File: config.mk
export PLATFORM = ihp-sg13g2
export DESIGN_NAME = adc_fifo_reader
export DESIGN_NICKNAME = d
export VERILOG_FILES = /design/src/rtl/adc_fifo_reader.sv
export SDC_FILE = /design/constraint.sdc
export NUM_CORES = 1
export LEC_CHECK = 0
export BUFFER_PORTS_ARGS = -buffer_cell sg13g2_buf_2
export CAP_MARGIN = 25
export CORE_MARGIN = 35
export CORE_UTILIZATION = 50
export DETAILED_ROUTE_END_ITERATION = 12
export GPL_TIMING_DRIVEN = 0
export PLACE_DENSITY = 0.82
export SETUP_SLACK_MARGIN = 0.05
export SLEW_MARGIN = 10
export SYNTH_ARGS = -nofsm -noshare
export SYNTH_HDL_FRONTEND = slang
export SYNTH_SLANG_ARGS = --single-unit
File: constraint.sdc
create_clock -name clk -period 1.9 [get_ports clk]
set_input_delay 0.19 -clock clk [delete_from_list [all_inputs] [get_ports clk]]
set_output_delay 0.19 -clock clk [all_outputs]
set_load 0.03 [all_outputs]
File: src/rtl/adc_fifo_reader.sv
// adc_fifo_reader: drains the 8-bit read side of the ADC capture FIFO and
// forwards whole samples (high byte, then low byte) to the host-link byte
// transmitter. Framing: high byte has bit 7 set, low byte has bit 7 clear.
// Misframed bytes are dropped and counted, so a split sample never reaches
// the host.
module adc_fifo_reader #(
  parameter int CNT_WIDTH = 16
) (
  input  logic                 clk,
  input  logic                 reset_n,
  input  logic                 start_i,
  input  logic                 abort_i,
  input  logic [CNT_WIDTH-1:0] num_samples_i,
  input  logic                 fifo_empty_i,
  input  logic [7:0]           fifo_dout_i,
  output logic                 fifo_rd_en_o,
  output logic [7:0]           tx_data_o,
  output logic                 tx_valid_o,
  input  logic                 tx_ready_i,
  output logic                 busy_o,
  output logic                 done_o,
  output logic [7:0]           sync_err_cnt_o,
  output logic [CNT_WIDTH-1:0] samples_sent_o
);

  typedef enum logic [2:0] {
    IDLE    = 3'd0,
    REQ     = 3'd1,
    CAPTURE = 3'd2,
    SEND_HI = 3'd3,
    SEND_LO = 3'd4
  } state_t;

  localparam logic [CNT_WIDTH-1:0] CNT_ONE = CNT_WIDTH'(1);

  state_t               state;
  state_t               state_nxt;
  logic                 phase_lo;
  logic                 phase_lo_nxt;
  logic [CNT_WIDTH-1:0] num_q;
  logic [7:0]           hi_reg;
  logic [7:0]           lo_reg;

  logic                 clr_cnt;
  logic                 latch_num;
  logic                 ld_hi;
  logic                 ld_lo;
  logic                 err_inc;
  logic                 sent_inc;
  logic [CNT_WIDTH-1:0] sent_next;

  // Saturating increment for the framing-error counter.
  function automatic logic [7:0] sat_inc8(input logic [7:0] v);
    return (&v) ? v : v + 8'd1;
  endfunction

  // Saturating increment for the sample counter.
  function automatic logic [CNT_WIDTH-1:0] sat_inc_cnt(input logic [CNT_WIDTH-1:0] v);
    return (&v) ? v : v + CNT_ONE;
  endfunction

  assign busy_o    = (state != IDLE);
  assign sent_next = sat_inc_cnt(samples_sent_o);

  // Next-state and per-cycle control decode; abort wins in every busy state.
  always_comb begin
    state_nxt    = state;
    phase_lo_nxt = phase_lo;
    clr_cnt      = 1'b0;
    latch_num    = 1'b0;
    ld_hi        = 1'b0;
    ld_lo        = 1'b0;
    err_inc      = 1'b0;
    sent_inc     = 1'b0;
    case (state)
      IDLE: begin
        if (start_i) begin
          clr_cnt      = 1'b1;
          latch_num    = 1'b1;
          phase_lo_nxt = 1'b0;
          state_nxt    = REQ;
        end
      end
      REQ: begin
        if (abort_i) begin
          state_nxt = IDLE;
        end else if (fifo_rd_en_o) begin
          state_nxt = CAPTURE;
        end else if (fifo_empty_i && (num_q == '0) && !phase_lo) begin
          // Drain mode ends only on a sample boundary.
          state_nxt = IDLE;
        end
      end
      CAPTURE: begin
        if (abort_i) begin
          state_nxt = IDLE;
        end else if (!phase_lo) begin
          if (fifo_dout_i[7]) begin
            ld_hi        = 1'b1;
            phase_lo_nxt = 1'b1;
          end else begin
            err_inc = 1'b1;
          end
          state_nxt = REQ;
        end else if (!fifo_dout_i[7]) begin
          ld_lo     = 1'b1;
          state_nxt = SEND_HI;
        end else begin
          // A second high byte restarts the sample; the stale one is dropped.
          err_inc   = 1'b1;
          ld_hi     = 1'b1;
          state_nxt = REQ;
        end
      end
      SEND_HI: begin
        if (abort_i) begin
          state_nxt = IDLE;
        end else if (tx_ready_i) begin
          state_nxt = SEND_LO;
        end
      end
      SEND_LO: begin
        if (abort_i) begin
          state_nxt = IDLE;
        end else if (tx_ready_i) begin
          sent_inc     = 1'b1;
          phase_lo_nxt = 1'b0;
          if ((num_q != '0) && (sent_next == num_q)) begin
            state_nxt = IDLE;
          end else begin
            state_nxt = REQ;
          end
        end
      end
      default: begin
        state_nxt = IDLE;
      end
    endcase
  end

  // State, registered outputs and counters. The read strobe is decided one
  // cycle ahead from the empty flag: only this block reads the FIFO, and the
  // previous read is always at least two cycles old, so a clear empty flag
  // cannot become set before the strobe lands.
  always_ff @(posedge clk or negedge reset_n) begin
    if (!reset_n) begin
      state          <= IDLE;
      phase_lo       <= 1'b0;
      fifo_rd_en_o   <= 1'b0;
      tx_valid_o     <= 1'b0;
      tx_data_o      <= 8'd0;
      done_o         <= 1'b0;
      sync_err_cnt_o <= 8'd0;
      samples_sent_o <= '0;
    end else begin
      state        <= state_nxt;
      phase_lo     <= phase_lo_nxt;
      fifo_rd_en_o <= (state_nxt == REQ) && !fifo_empty_i;
      tx_valid_o   <= (state_nxt == SEND_HI) || (state_nxt == SEND_LO);
      done_o       <= (state != IDLE) && (state_nxt == IDLE);
      if (state_nxt == SEND_HI) begin
        tx_data_o <= hi_reg;
      end else if (state_nxt == SEND_LO) begin
        tx_data_o <= lo_reg;
      end
      if (clr_cnt) begin
        sync_err_cnt_o <= 8'd0;
        samples_sent_o <= '0;
      end else begin
        if (err_inc) begin
          sync_err_cnt_o <= sat_inc8(sync_err_cnt_o);
        end
        if (sent_inc) begin
          samples_sent_o <= sent_next;
        end
      end
    end
  end

  // Sample bytes and the latched request length; pure data, no reset needed.
  always_ff @(posedge clk) begin
    if (latch_num) begin
      num_q <= num_samples_i;
    end
    if (ld_hi) begin
      hi_reg <= fifo_dout_i;
    end
    if (ld_lo) begin
      lo_reg <= fifo_dout_i;
    end
  end

endmodule

File: ihp-sg13g2_excerpts/config.mk
# Some lines of ihp-sg13g2/config.mk
# A value set with ?= is a default, which the design's own settings replace.
export DONT_USE_CELLS += \
sg13g2_lgcp_1 \
sg13g2_sighold \
sg13g2_slgcp_1 \
sg13g2_dfrbp_2
export IO_PLACER_V ?= Metal2
export IO_PLACER_H ?= Metal3
export CORE_MARGIN ?= 17.5
export PLACE_DENSITY ?= 0.65
export MIN_ROUTING_LAYER    ?= Metal2
export MAX_ROUTING_LAYER    ?= Metal5
File: ihp-sg13g2_excerpts/tech.lef
# Some lines of ihp-sg13g2/lef/sg13g2_tech.lef
LAYER Metal2
  TYPE ROUTING ;
  DIRECTION VERTICAL ;
  PITCH 0.48 ;
  WIDTH 0.20 ;
END Metal2
LAYER Metal3
  TYPE ROUTING ;
  DIRECTION HORIZONTAL ;
  PITCH 0.42 ;
  WIDTH 0.20 ;
END Metal3
LAYER Metal4
  TYPE ROUTING ;
  DIRECTION VERTICAL ;
  PITCH 0.48 ;
  WIDTH 0.20 ;
END Metal4
LAYER Metal5
  TYPE ROUTING ;
  DIRECTION HORIZONTAL ;
  PITCH 0.42 ;
  WIDTH 0.20 ;
END Metal5
# Some lines of ihp-sg13g2/lef/sg13g2_stdcell.lef
SITE CoreSite
  CLASS CORE ;
  SIZE 0.48 BY 3.78 ;
END CoreSite
File: ihp-sg13g2_excerpts/setRC.tcl
# Some lines of ihp-sg13g2/setRC.tcl
# Resistance in kohm and capacitance in pF, per um of wire. Final timing uses extracted values instead.
set_layer_rc -layer Metal2 -resistance 2.53519E-03 -capacitance 1.69121E-04
set_layer_rc -layer Metal3 -resistance 1.54329E-03 -capacitance 1.82832E-04
set_layer_rc -layer Metal4 -resistance 6.31424E-04 -capacitance 1.66454E-04
set_layer_rc -layer Metal5 -resistance 6.84051E-04 -capacitance 8.57431E-05
set_wire_rc -signal -resistance 2.07259E-03 -capacitance 1.73072E-04
set_wire_rc -clock -resistance 2.48603E-03 -capacitance 1.44812E-04
File: ihp-sg13g2_excerpts/cells.lib
/* Parts of the Liberty data used for synthesis and timing (excerpt, values as in the source).
   Cells: for some kinds of gate, the type with the most total area after synthesis of the first
   run. Some cells of the worst setup path after layout of the first run are included. Some of that
   path's arcs have their delay table, with only the index points near the path's slews and loads.
   The other tables are samples, cut to their first index points. Other cells, attributes and tables
   are omitted. */
/* ihp-sg13g2/lib/sg13g2_stdcell_typ_1p20V_25C.lib */
library (sg13g2_stdcell_typ_1p20V_25C) {
  delay_model : table_lookup;
  capacitive_load_unit (1,pf);
  leakage_power_unit : "1pW";
  time_unit : "1ns";
  voltage_unit : "1V";
  input_threshold_pct_fall : 50;
  input_threshold_pct_rise : 50;
  nom_temperature : 25;
  nom_voltage : 1.2;
  output_threshold_pct_fall : 50;
  output_threshold_pct_rise : 50;
  slew_lower_threshold_pct_fall : 20;
  slew_lower_threshold_pct_rise : 20;
  slew_upper_threshold_pct_fall : 80;
  slew_upper_threshold_pct_rise : 80;
  operating_conditions (sg13g2_stdcell_typ_1p20V_25C) {
    process : 1;
    temperature : 25;
    voltage : 1.2;
  }
  power_lut_template (POWER_7x7ds1) {
    variable_1 : input_transition_time;
    variable_2 : total_output_net_capacitance;
  }
  lu_table_template (TIMING_DELAY_7x7ds1) {
    variable_1 : input_net_transition;
    variable_2 : total_output_net_capacitance;
  }
  power_lut_template (passive_POWER_7x1ds1) {
    variable_1 : input_transition_time;
  }
  cell (sg13g2_a21oi_1) {
    area : 9.072;
    cell_leakage_power : 114.477;
    pin (Y) {
      direction : "output";
      function : "!((A1*A2)+B1)";
      max_capacitance : 0.3;
    }
    pin (A1) {
      direction : "input";
      capacitance : 0.00301392;
    }
    pin (A2) {
      direction : "input";
      capacitance : 0.00304949;
    }
    pin (B1) {
      direction : "input";
      capacitance : 0.00287829;
    }
  }
  cell (sg13g2_and4_1) {
    area : 14.5152;
    pin (X) {
      direction : "output";
      function : "(A*B*C*D)";
      max_capacitance : 0.3;
      timing () {
        related_pin : "A";
        timing_sense : positive_unate;
        timing_type : combinational;
        cell_rise (TIMING_DELAY_7x7ds1) {
          index_1 ("0.0966, 0.174, 0.3294");
          index_2 ("0.001, 0.0234, 0.039");
          values ( \
            "0.14386, 0.227413, 0.2729", \
            "0.168425, 0.252895, 0.298685", \
            "0.205512, 0.291996, 0.338017" \
          );
        }
      }
    }
    pin (A) {
      direction : "input";
      capacitance : 0.00236977;
    }
    pin (B) {
      direction : "input";
      capacitance : 0.00249579;
    }
    pin (C) {
      direction : "input";
      capacitance : 0.00249119;
    }
    pin (D) {
      direction : "input";
      capacitance : 0.00249915;
    }
  }
  cell (sg13g2_buf_8) {
    area : 23.5872;
    pin (X) {
      direction : "output";
      function : "A";
      max_capacitance : 2.4;
      timing () {
        related_pin : "A";
        timing_sense : positive_unate;
        timing_type : combinational;
        cell_rise (TIMING_DELAY_7x7ds1) {
          index_1 ("0.0186, 0.0966");
          index_2 ("0.001, 0.1872, 0.312");
          values ( \
            "0.0558704, 0.128711, 0.172578", \
            "0.0936785, 0.167695, 0.211413" \
          );
        }
      }
    }
    pin (A) {
      direction : "input";
      capacitance : 0.00856578;
    }
  }
  cell (sg13g2_dfrbpq_1) {
    area : 48.9888;
    cell_leakage_power : 510.516;
    pin (Q) {
      direction : "output";
      function : "IQ";
      max_capacitance : 0.3;
      timing () {
        related_pin : "CLK";
        timing_sense : non_unate;
        timing_type : rising_edge;
        cell_rise (TIMING_DELAY_7x7ds1) {
          index_1 ("0.0186, 0.0966");
          index_2 ("0.001, 0.0234, 0.039");
          values ( \
            "0.156312, 0.221556, 0.264872", \
            "0.193883, 0.259702, 0.303134" \
          );
        }
      }
    }
    pin (CLK) {
      direction : "input";
      capacitance : 0.00276968;
      internal_power () {
        rise_power (passive_POWER_7x1ds1) {
          index_1 ("0.0186, 0.0966, 0.174");
          values ( \
            "0.0110468, 0.0106605, 0.0106869" \
          );
        }
      }
    }
    pin (D) {
      direction : "input";
      capacitance : 0.00141962;
    }
    pin (RESET_B) {
      direction : "input";
      capacitance : 0.00508666;
    }
    ff (IQ,IQN) {
      clear : "RESET_B'";
      clocked_on : "CLK";
      next_state : "D";
    }
  }
  cell (sg13g2_mux2_1) {
    area : 18.144;
    cell_leakage_power : 246.339;
    pin (X) {
      direction : "output";
      function : "(!S*A0)+(S*A1)";
      max_capacitance : 0.3;
      internal_power () {
        related_pin : "S";
        rise_power (POWER_7x7ds1) {
          index_1 ("0.0186, 0.0966, 0.174");
          index_2 ("0.001, 0.0234");
          values ( \
            "0.00907677, 0.00945737", \
            "0.00898543, 0.00934673", \
            "0.00895423, 0.00924473" \
          );
        }
      }
    }
    pin (A0) {
      direction : "input";
      capacitance : 0.00278055;
    }
    pin (A1) {
      direction : "input";
      capacitance : 0.00288461;
    }
    pin (S) {
      direction : "input";
      capacitance : 0.00505031;
    }
  }
  cell (sg13g2_nor2_1) {
    area : 7.2576;
    cell_leakage_power : 82.9235;
    pin (Y) {
      direction : "output";
      function : "!(A+B)";
      max_capacitance : 0.3;
    }
    pin (A) {
      direction : "input";
      capacitance : 0.00304068;
    }
    pin (B) {
      direction : "input";
      capacitance : 0.00291906;
    }
  }
  cell (sg13g2_nor4_2) {
    area : 21.7728;
    pin (Y) {
      direction : "output";
      function : "!(A+B+C+D)";
      max_capacitance : 0.6;
      timing () {
        related_pin : "C";
        timing_sense : negative_unate;
        timing_type : combinational;
        cell_rise (TIMING_DELAY_7x7ds1) {
          index_1 ("0.0966, 0.174, 0.3294, 0.6408");
          index_2 ("0.001, 0.0468");
          values ( \
            "0.115165, 0.392629", \
            "0.13108, 0.416917", \
            "0.153907, 0.466131", \
            "0.184139, 0.555214" \
          );
        }
      }
    }
    pin (A) {
      direction : "input";
      capacitance : 0.00575888;
    }
    pin (B) {
      direction : "input";
      capacitance : 0.00571716;
    }
    pin (C) {
      direction : "input";
      capacitance : 0.00567206;
    }
    pin (D) {
      direction : "input";
      capacitance : 0.00553397;
    }
  }
  cell (sg13g2_o21ai_1) {
    area : 9.072;
    cell_leakage_power : 126.64;
    pin (Y) {
      direction : "output";
      function : "!((A1+A2)*B1)";
      max_capacitance : 0.3;
      timing () {
        related_pin : "A2";
        timing_sense : negative_unate;
        timing_type : combinational;
        cell_rise (TIMING_DELAY_7x7ds1) {
          index_1 ("0.0186, 0.0966");
          index_2 ("0.001, 0.0234, 0.039");
          values ( \
            "0.0584838, 0.216364, 0.323736", \
            "0.0878974, 0.251992, 0.359716" \
          );
        }
      }
    }
    pin (A1) {
      direction : "input";
      capacitance : 0.00337155;
    }
    pin (A2) {
      direction : "input";
      capacitance : 0.0033406;
    }
    pin (B1) {
      direction : "input";
      capacitance : 0.00320963;
    }
  }
}
* The excerpt's cells in the synthesized netlist of the first run
** Instances and area
- dfrbpq_1 :: count 71, area of all instances 3478.2 um^2
- mux2_1 :: count 30, area of all instances 544.3 um^2
- a21oi_1 :: count 47, area of all instances 426.4 um^2
- nor2_1 :: count 38, area of all instances 275.8 um^2
- o21ai_1 :: count 28, area of all instances 254.0 um^2
- and4_1 :: count 8, area of all instances 116.1 um^2
- buf_8 :: count 4, area of all instances 94.3 um^2
- nor4_2 :: count 4, area of all instances 87.1 um^2
- other types (29) :: count 237, area of all instances 2336.8 um^2
- total :: count 467, area of all instances 7613.0 um^2

* Cell delays on the worst setup path of the routed design of the first run
Loads are pin plus wire capacitance. Wire resistance can move a delay away from a plain table lookup.
** Start of the path
- Path type :: register to register
- Clock arrival at the launching flip-flop :: 0.3295 ns
** Arc by arc
- dfrbpq_1 :: pins CLK -> Q, transitions rise -> rise, wire delay to the input 0.0000 ns, slew at the input 0.0328 ns, output load 0.0135 pF, arc delay 0.1995 ns
- buf_8 :: pins A -> X, transitions rise -> rise, wire delay to the input 0.0002 ns, slew at the input 0.0634 ns, output load 0.0399 pF, arc delay 0.0926 ns
- nand4_1 :: pins D -> Y, transitions rise -> fall, wire delay to the input 0.0008 ns, slew at the input 0.0338 ns, output load 0.0165 pF, arc delay 0.2115 ns
- nor4_2 :: pins C -> Y, transitions fall -> rise, wire delay to the input 0.0002 ns, slew at the input 0.2145 ns, output load 0.0185 pF, arc delay 0.2487 ns
- mux2_1 :: pins S -> X, transitions rise -> fall, wire delay to the input 0.0003 ns, slew at the input 0.2210 ns, output load 0.0044 pF, arc delay 0.2124 ns
- a221oi_1 :: pins A2 -> Y, transitions fall -> rise, wire delay to the input 0.0000 ns, slew at the input 0.0393 ns, output load 0.0064 pF, arc delay 0.1747 ns
- and4_1 :: pins A -> X, transitions rise -> rise, wire delay to the input 0.0001 ns, slew at the input 0.1450 ns, output load 0.0116 pF, arc delay 0.1989 ns
- nand4_1 :: pins D -> Y, transitions rise -> fall, wire delay to the input 0.0002 ns, slew at the input 0.0713 ns, output load 0.0050 pF, arc delay 0.1322 ns
- o21ai_1 :: pins A2 -> Y, transitions fall -> rise, wire delay to the input 0.0000 ns, slew at the input 0.0959 ns, output load 0.0087 pF, arc delay 0.1439 ns
** End of the path
- Arrival :: 1.9459 ns
- Required time :: 2.0849 ns
- Setup slack :: 0.1390 ns

==> impl_metrics.csv, run 1 <==
group,metric,value,unit
run_status,outcome,"finished, violations left",
cells_and_area,syn_to_final_growth,20.28,%
grt,grt_antenna_before_repair,0,
floorplan,row_count,31,
drt,ant_nets,0,
critical_path,timing.rr.end,"done_o$_DFF_PN0_",
sta,fin_crit_sh,92.69,%
sta,setup_viol,0,
synthesis,syn_area,7613,um2
critical_path,crit_start,"samples_sent_o[12]$_DFFE_PN0P_",
clock_tree,insertion_delay,0.34,ns
cells_and_area,layout-drive-gt1-share,19.65,%
synthesis,ys.warnings.count,1,
drt,drtPass1Iterations,5,
clock_tree,numCtsBuffers,17,
grt,globalRouteTotalUtil,6.499,%
critical_path,ff2ff_setup_slack,0.14,ns
cells_and_area,final_cell_count_no_fill,621,
sta,finalCriticalPeriod,1.761,ns
power,p_int,3.641,mW
critical_path,cp.arrival,1.95,ns
synthesis,yosys-top-cells-area,"dfrbpq_1, mux2_1, a21oi_1",
synthesis,synth_ff_type,"dfrbpq_1",
floorplan,die-area,37400,um2
drt,drt_iter0_markers,179,
synthesis,ys_seq_elements,71,
critical_path,critical_path_required,2.08,ns
placed_design,dp_cells,590,
drt,wl_per_cell,28.82,um
power,power_per_cell_area,531.1,nW/um2
power,power,4.864,mW
clock_tree,ctsHtreeMaxLevel,4,
sta,finalMaxSlewViolations,0,
grt,grt_pass1_wl,27250,um
critical_path,cp-end-kind,"flip-flop",
clock_tree,cts_buffer_depth,2,
drt,wl,17900,um
cells_and_area,finish.utilization,63.60,%
power,p_leak,380.9,nW
clock_tree,clk_pin_slew_worst_paths,0.03,ns
sta,tns,0,ns
critical_path,rr_worst_depth,8,
critical_path,start_kind,"flip-flop",
power,power_frac_comb,22.3,%
sta,skew,0.008110,ns
drt,via_per_inst,6.329,
synthesis,ys_seq_area_share,45.69,%
clock_tree,cts_tree,"done",
floorplan,start_util,52.87,%
power,power_frac_clock,22.2,%
grt,grt.overflow.total,0,
critical_path,critical_path.max_fanout,8,
synthesis,avgSynthCellArea,16.30,um2
synthesis,yosysUniqueCellTypes,37,
critical_path,path_class,"reg2reg",
sta,fmax,567.8,MHz
cells_and_area,n_antenna_cell,0,
sta,rsz0062_at_grt,"false",
min_path,hp-class,"in2reg",
power,power_frac_seq,55.4,%
floorplan,design.core.area,14400,um2
floorplan,io_pins,66,
power,p_sw,1.222,mW
sta,tightest_slew,0.3631,ns
placed_design,portBuffers,65,
sta,hold_viol,0,
grt,grt_max_degree,17,
floorplan,num_tap_cells,0,
cells_and_area,nNetsFinal,644,
floorplan,die_y,193.4,um
run,cap_violations,0,
sta,drv_fanout,1,
critical_path,endpoint,"done_o$_DFF_PN0_",
placed_design,dpl.hpwl,13950,um
power,peakVddDrop,16220,uV
synthesis,syn_inst,467,
grt,grt_pass1_vias,3945,
sta,slew-limit-headroom,85.52,%
clock_tree,cts.sinks,71,
drt,drc_errors,0,
sta,hold_slack,0.01512,ns
run_status,violations,"fanout limit",
floorplan,die_w,193.4,um
placed_design,gp_congestion,0.5116,
power,sw_frac_of_total,25.12,%
clock_tree,clock-root-buffer,"buf_4",
synthesis,synth_top_area_share,45.69,%
drt,vias,3930,
cells_and_area,largest_registers,"num_q (16), samples_sent_o (16)",
synthesis,yosysTopAreaCell,"dfrbpq_1",
critical_path,reg2reg_from,"samples_sent_o[12]$_DFFE_PN0P_",
-- power groups by stage --
stage               clock network, mW  logic, mW  registers [mW]
floorplan                           0      0.663            2.73
global placement                    0       1.00            2.70
detailed placement                  0       1.07            2.71
CTS                              1.10       1.08            2.69
global route                     1.16       1.20            2.73
finish                           1.08       1.09            2.70
-- metal layers --
| layer | routed length [um] | part of all wire (%) | track usage [%] |
|---|---|---|---|
| Metal5 | 82 | 0.46 | 0.01887 |
| Metal4 | 1120 | 6.3 | 0.2595 |
| Metal3 | 7895 | 44 | 10.45 |
| Metal2 | 8802 | 49 | 15.85 |
-- critical path: stages (launching register included) --
cell and delay, ns:
dfrbpq_1 0.20, buf_8 0.09, nand4_1 0.21, nor4_2 0.25, mux2_1 0.21, a221oi_1 0.17
and4_1 0.20, nand4_1 0.13, o21ai_1 0.14
-- metrics by stage --
step	instance area [um2]	worst slack (ns)
5_1_grt	9157	0.05120
3_5_place_dp	8624	0.02007
3_3_place_gp	8428	0.1662
6_report	9157	0.1389
4_1_cts	9079	0.07217
2_1_floorplan	7838	0.2819
-- timing repair --
| action | CTS | global route |
|---|---|---|
| cloned | 0 | 0 |
| hold endpoints to repair | 0 | 1 |
| setup buffers | 1 | 3 |
| endpoints found under the setup margin | 3 | 3 |
| hold buffers | 0 | 1 |
| resized for setup | 1 | 8 |
| pin swaps | 1 | 5 |
-- logic make-up (layout without fill, tap and decap cells) --
family | count (synthesis) | in the layout | share of synthesized area (%)
buffers and inverters | 59 | 182 | 7.269
multiplexers | 33 | 33 | 7.936
other | 1 | 32 | 0.09533
AND/OR/NAND/NOR | 205 | 205 | 26.00
AO/OA/AOI/OAI | 88 | 88 | 11.10
XOR/XNOR | 10 | 10 | 1.907
flip-flops | 71 | 71 | 45.69
-- cell type report --
type	instances	area, um2
fillers	741	5242
flip-flops and latches	71	3478
tie cells	32	232.2
clock inverters	9	48.99
inverters	19	103.4
plain buffers	40	451.8
clock buffers	17	391.9
multi-input cells	336	3603
repair buffers	97	847.3
-- cell usage after synthesis, drive strengths merged, types with 5 or more instances --
master	number
a21oi	47
a221oi	5
a22oi	5
and2	17
and3	7
and4	8
buf	40
dfrbpq	71
inv	19
mux2	33
nand2	26
nand2b	8
nand3	19
nand4	11
nor2	38
nor2b	16
nor3	20
nor4	21
o21ai	28
xnor2	6
-- placed cells by master, fill, tap and decap left out, drive strengths merged, types with 5 or more instances in the layout --
cell type	instances
buf	153
dfrbpq	71
a21oi	47
nor2	38
mux2	33
tiehi	32
inv	28
o21ai	28
nand2	26
nor4	21
nor3	20
nand3	19
and2	17
nor2b	16
nand4	11
nand2b	8
and4	8
and3	7
xnor2	6
a22oi	5
a221oi	5
-- worst min path at each step --
| stage | startpoint | endpoint | slack [ns] | cells past startpoint |
|---|---|---|---|---|
| after CTS | num_samples_i[13] | num_q[13]$_DFFE_PP_ | 0.005 | 3 |
| final | num_samples_i[13] | num_q[13]$_DFFE_PP_ | 0.02 | 3 |
| after global routing | num_samples_i[13] | num_q[13]$_DFFE_PP_ | 0.007 | 3 |
| after global placement | lo_reg[7]$_DFFE_PP_ | lo_reg[7]$_DFFE_PP_ | 0.26 | 1 |
| after floorplan | lo_reg[7]$_DFFE_PP_ | lo_reg[7]$_DFFE_PP_ | 0.26 | 1 |
| after detailed placement | lo_reg[7]$_DFFE_PP_ | lo_reg[7]$_DFFE_PP_ | 0.27 | 1 |
Note: power is estimated with default switching activity, not from simulation.
==> inputs of run 2 (changes only) <==
--- a/config.mk
+++ b/config.mk
@@ -12,7 +12,7 @@
 export DETAILED_ROUTE_END_ITERATION = 12
 export GPL_TIMING_DRIVEN = 0
 export PLACE_DENSITY = 0.82
-export SETUP_SLACK_MARGIN = 0.05
+export SETUP_SLACK_MARGIN = 0.2
 export SLEW_MARGIN = 10
 export SYNTH_ARGS = -nofsm -noshare
 export SYNTH_HDL_FRONTEND = slang
==> run 2 against run 1 <==
Net effect: the flow still finishes with violations (fanout limit); clock power barely moved; critical path depth increased by 1; worst setup slack improved by 0.036 ns; critical path type unchanged; fmax is 2.1% higher.
==> impl_metrics.csv, run 2 (synthesis gave the netlist of run 1 again) <==
group,metric,value,unit
floorplan,start_util,52.87,%
power,peakVddDrop,16090,uV
sta,slew-limit-headroom,86.78,%
drt,drtPass1Iterations,4,
drt,via_per_inst,6.278,
floorplan,die_y,193.4,um
min_path,hp-class,"in2reg",
grt,use_metal3,10.49,%
floorplan,design.core.area,14400,um2
run_status,outcome,"finished, violations left",
min_path,hp-start,"num_samples_i[13]",
run_status,violations,"fanout limit",
placed_design,dp_cells,590,
sta,hold_viol,0,
cells_and_area,layout_common_cells,"buf_2, dfrbpq_1, buf_1",
grt,grt_pass1_vias,3983,
sta,fmax,579.7,MHz
grt,globalRouteTotalUtil,6.549,%
sta,rsz0062_at_grt,"true",
clock_tree,cts_buffer_depth,2,
drt,wl,18200,um
cells_and_area,nNetsFinal,663,
grt,grt_max_degree,17,
grt,use_metal4,0.3420,%
critical_path,timing.rr.end,"done_o$_DFF_PN0_",
cells_and_area,n_antenna_cell,0,
placed_design,dpl.hpwl,13950,um
floorplan,die-area,37400,um2
critical_path,cp-end-kind,"flip-flop",
grt,grt.busiest_layer,"Metal2",
cells_and_area,final_common_cell,"buf_2",
cells_and_area,final_cell_count_no_fill,640,
placed_design,portBuffers,65,
floorplan,num_tap_cells,0,
clock_tree,cts.sinks,71,
sta,skew,0.006928,ns
floorplan,io_pins,66,
cells_and_area,syn_to_final_growth,22.55,%
cells_and_area,multi_input_area,3607,um2
critical_path,reg2reg_from,"samples_sent_o[4]$_DFFE_PN0P_",
cells_and_area,layout-drive-gt1-share,21.09,%
drt,drt_iter0_markers,209,
critical_path,rr_worst_depth,9,
cells_and_area,finish.utilization,64.79,%
drt,wl_per_cell,28.43,um
clock_tree,numCtsBuffers,17,
cells_and_area,area.sequential,3489,um2
clock_tree,cts_tree,"done",
power,p_leak,375.1,nW
critical_path,path_class,"reg2reg",
floorplan,die_w,193.4,um
grt,grt.overflow.total,0,
power,power_per_cell_area,524.3,nW/um2
min_path,hold_depth,3,
critical_path,ff2ff_setup_slack,0.17,ns
clock_tree,clk_pin_slew_worst_paths,0.04,ns
drt,vias,4018,
grt,grt_antenna_before_repair,0,
sta,finalMaxSlewViolations,0,
sta,drv_fanout,1,
sta,tns,0,ns
sta,setup_viol,0,
critical_path,critical_path.max_fanout,5,
clock_tree,ctsHtreeMaxLevel,4,
clock_tree,insertion_delay,0.34,ns
cells_and_area,fillers,717,
critical_path,critical_path_required,2.08,ns
drt,drc_errors,0,
clock_tree,clock-root-buffer,"buf_4",
placed_design,gp_congestion,0.5116,
critical_path,cp.arrival,1.91,ns
sta,tightest_slew,0.3316,ns
floorplan,row_count,31,
min_path,holdPathEnd,"num_q[13]$_DFFE_PP_",
sta,fin_crit_sh,90.79,%
critical_path,start_kind,"flip-flop",
cells_and_area,largest_registers,"num_q (16), samples_sent_o (16)",
grt,grt_use_metal2,15.95,%
sta,finalCriticalPeriod,1.725,ns
grt,grt_pass1_wl,27470,um
drt,ant_nets,0,
run,cap_violations,0,
run 2: worst max path at each step:
stage                                    from                      to  slack (ns)  cells past startpoint
6_report        samples_sent_o[4]$_DFFE_PN0P_        done_o$_DFF_PN0_        0.17                      9
5_1_grt        samples_sent_o[12]$_DFFE_PN0P_        done_o$_DFF_PN0_         0.1                     10
4_1_cts                    state[2]$_DFF_PN0_     num_q[15]$_DFFE_PP_        0.20                      8
3_5_place_dp               state[2]$_DFF_PN0_     num_q[15]$_DFFE_PP_        0.02                      8
3_3_place_gp   samples_sent_o[12]$_DFFE_PN0P_        done_o$_DFF_PN0_        0.17                      8
2_1_floorplan   samples_sent_o[9]$_DFFE_PN0P_  fifo_rd_en_o$_DFF_PN0_        0.28                      9
run 2: area by class of cell:
| class | count | area share [%] |
|---|---|---|
| Timing Repair Buffer | 116 | 10.77 |
| Buffer | 40 | 4.842 |
| Tie cell | 32 | 2.489 |
| Clock inverter | 9 | 0.5251 |
| Sequential cell | 71 | 37.40 |
| Clock buffer | 17 | 4.201 |
| Multi-Input combinational cell | 336 | 38.66 |
| Inverter | 19 | 1.109 |
run 2: repair_timing:
| item | 4_1_cts | 5_1_grt |
|---|---|---|
| gates cloned | 0 | 0 |
| endpoints found under the setup margin | 23 | 25 |
| hold buffers | 0 | 1 |
| resized for setup | 11 | 11 |
| setup buffers | 4 | 19 |
| pin swaps | 8 | 11 |
| hold endpoints to repair | 0 | 1 |
run 2: metrics by stage:
stage	instance area, um2	total power, mW	hold slack, ns	worst slack [ns]
after global routing	9330	5.109	0.006785	0.09892
after global placement	8428	3.704	0.2648	0.1662
after floorplan	7838	3.394	0.2553	0.2819
after detailed placement	8624	3.781	0.2724	0.02007
after CTS	9154	4.878	0.005204	0.1986
final	9330	4.891	0.01380	0.1750
run 2: layer usage:
| layer | vias to the layer above | wire [um] |
|---|---|---|
| Metal1 | 2008 | - |
| Metal2 | 1809 | 8947 |
| Metal3 | 196 | 7999 |
| Metal4 | 5 | 1204 |
| Metal5 | - | 44 |
run 2: power by group:
| part | total (mW) | internal, mW | switching, mW |
|---|---|---|---|
| Sequential | 2.70 | 2.51 | 0.187 |
| Clock | 1.08 | 0.649 | 0.434 |
| Combinational | 1.11 | 0.496 | 0.613 |
| Total | 4.89 | 3.66 | 1.23 |
run 2: critical path, cell delays in order (launching register included):
cell,delay [ns]
dfrbpq_1,0.25
nand4_1,0.15
buf_2,0.12
nor4_2,0.21
buf_2,0.13
o21ai_1,0.06
a221oi_1,0.18
and4_1,0.20
nand4_1,0.11
o21ai_1,0.16
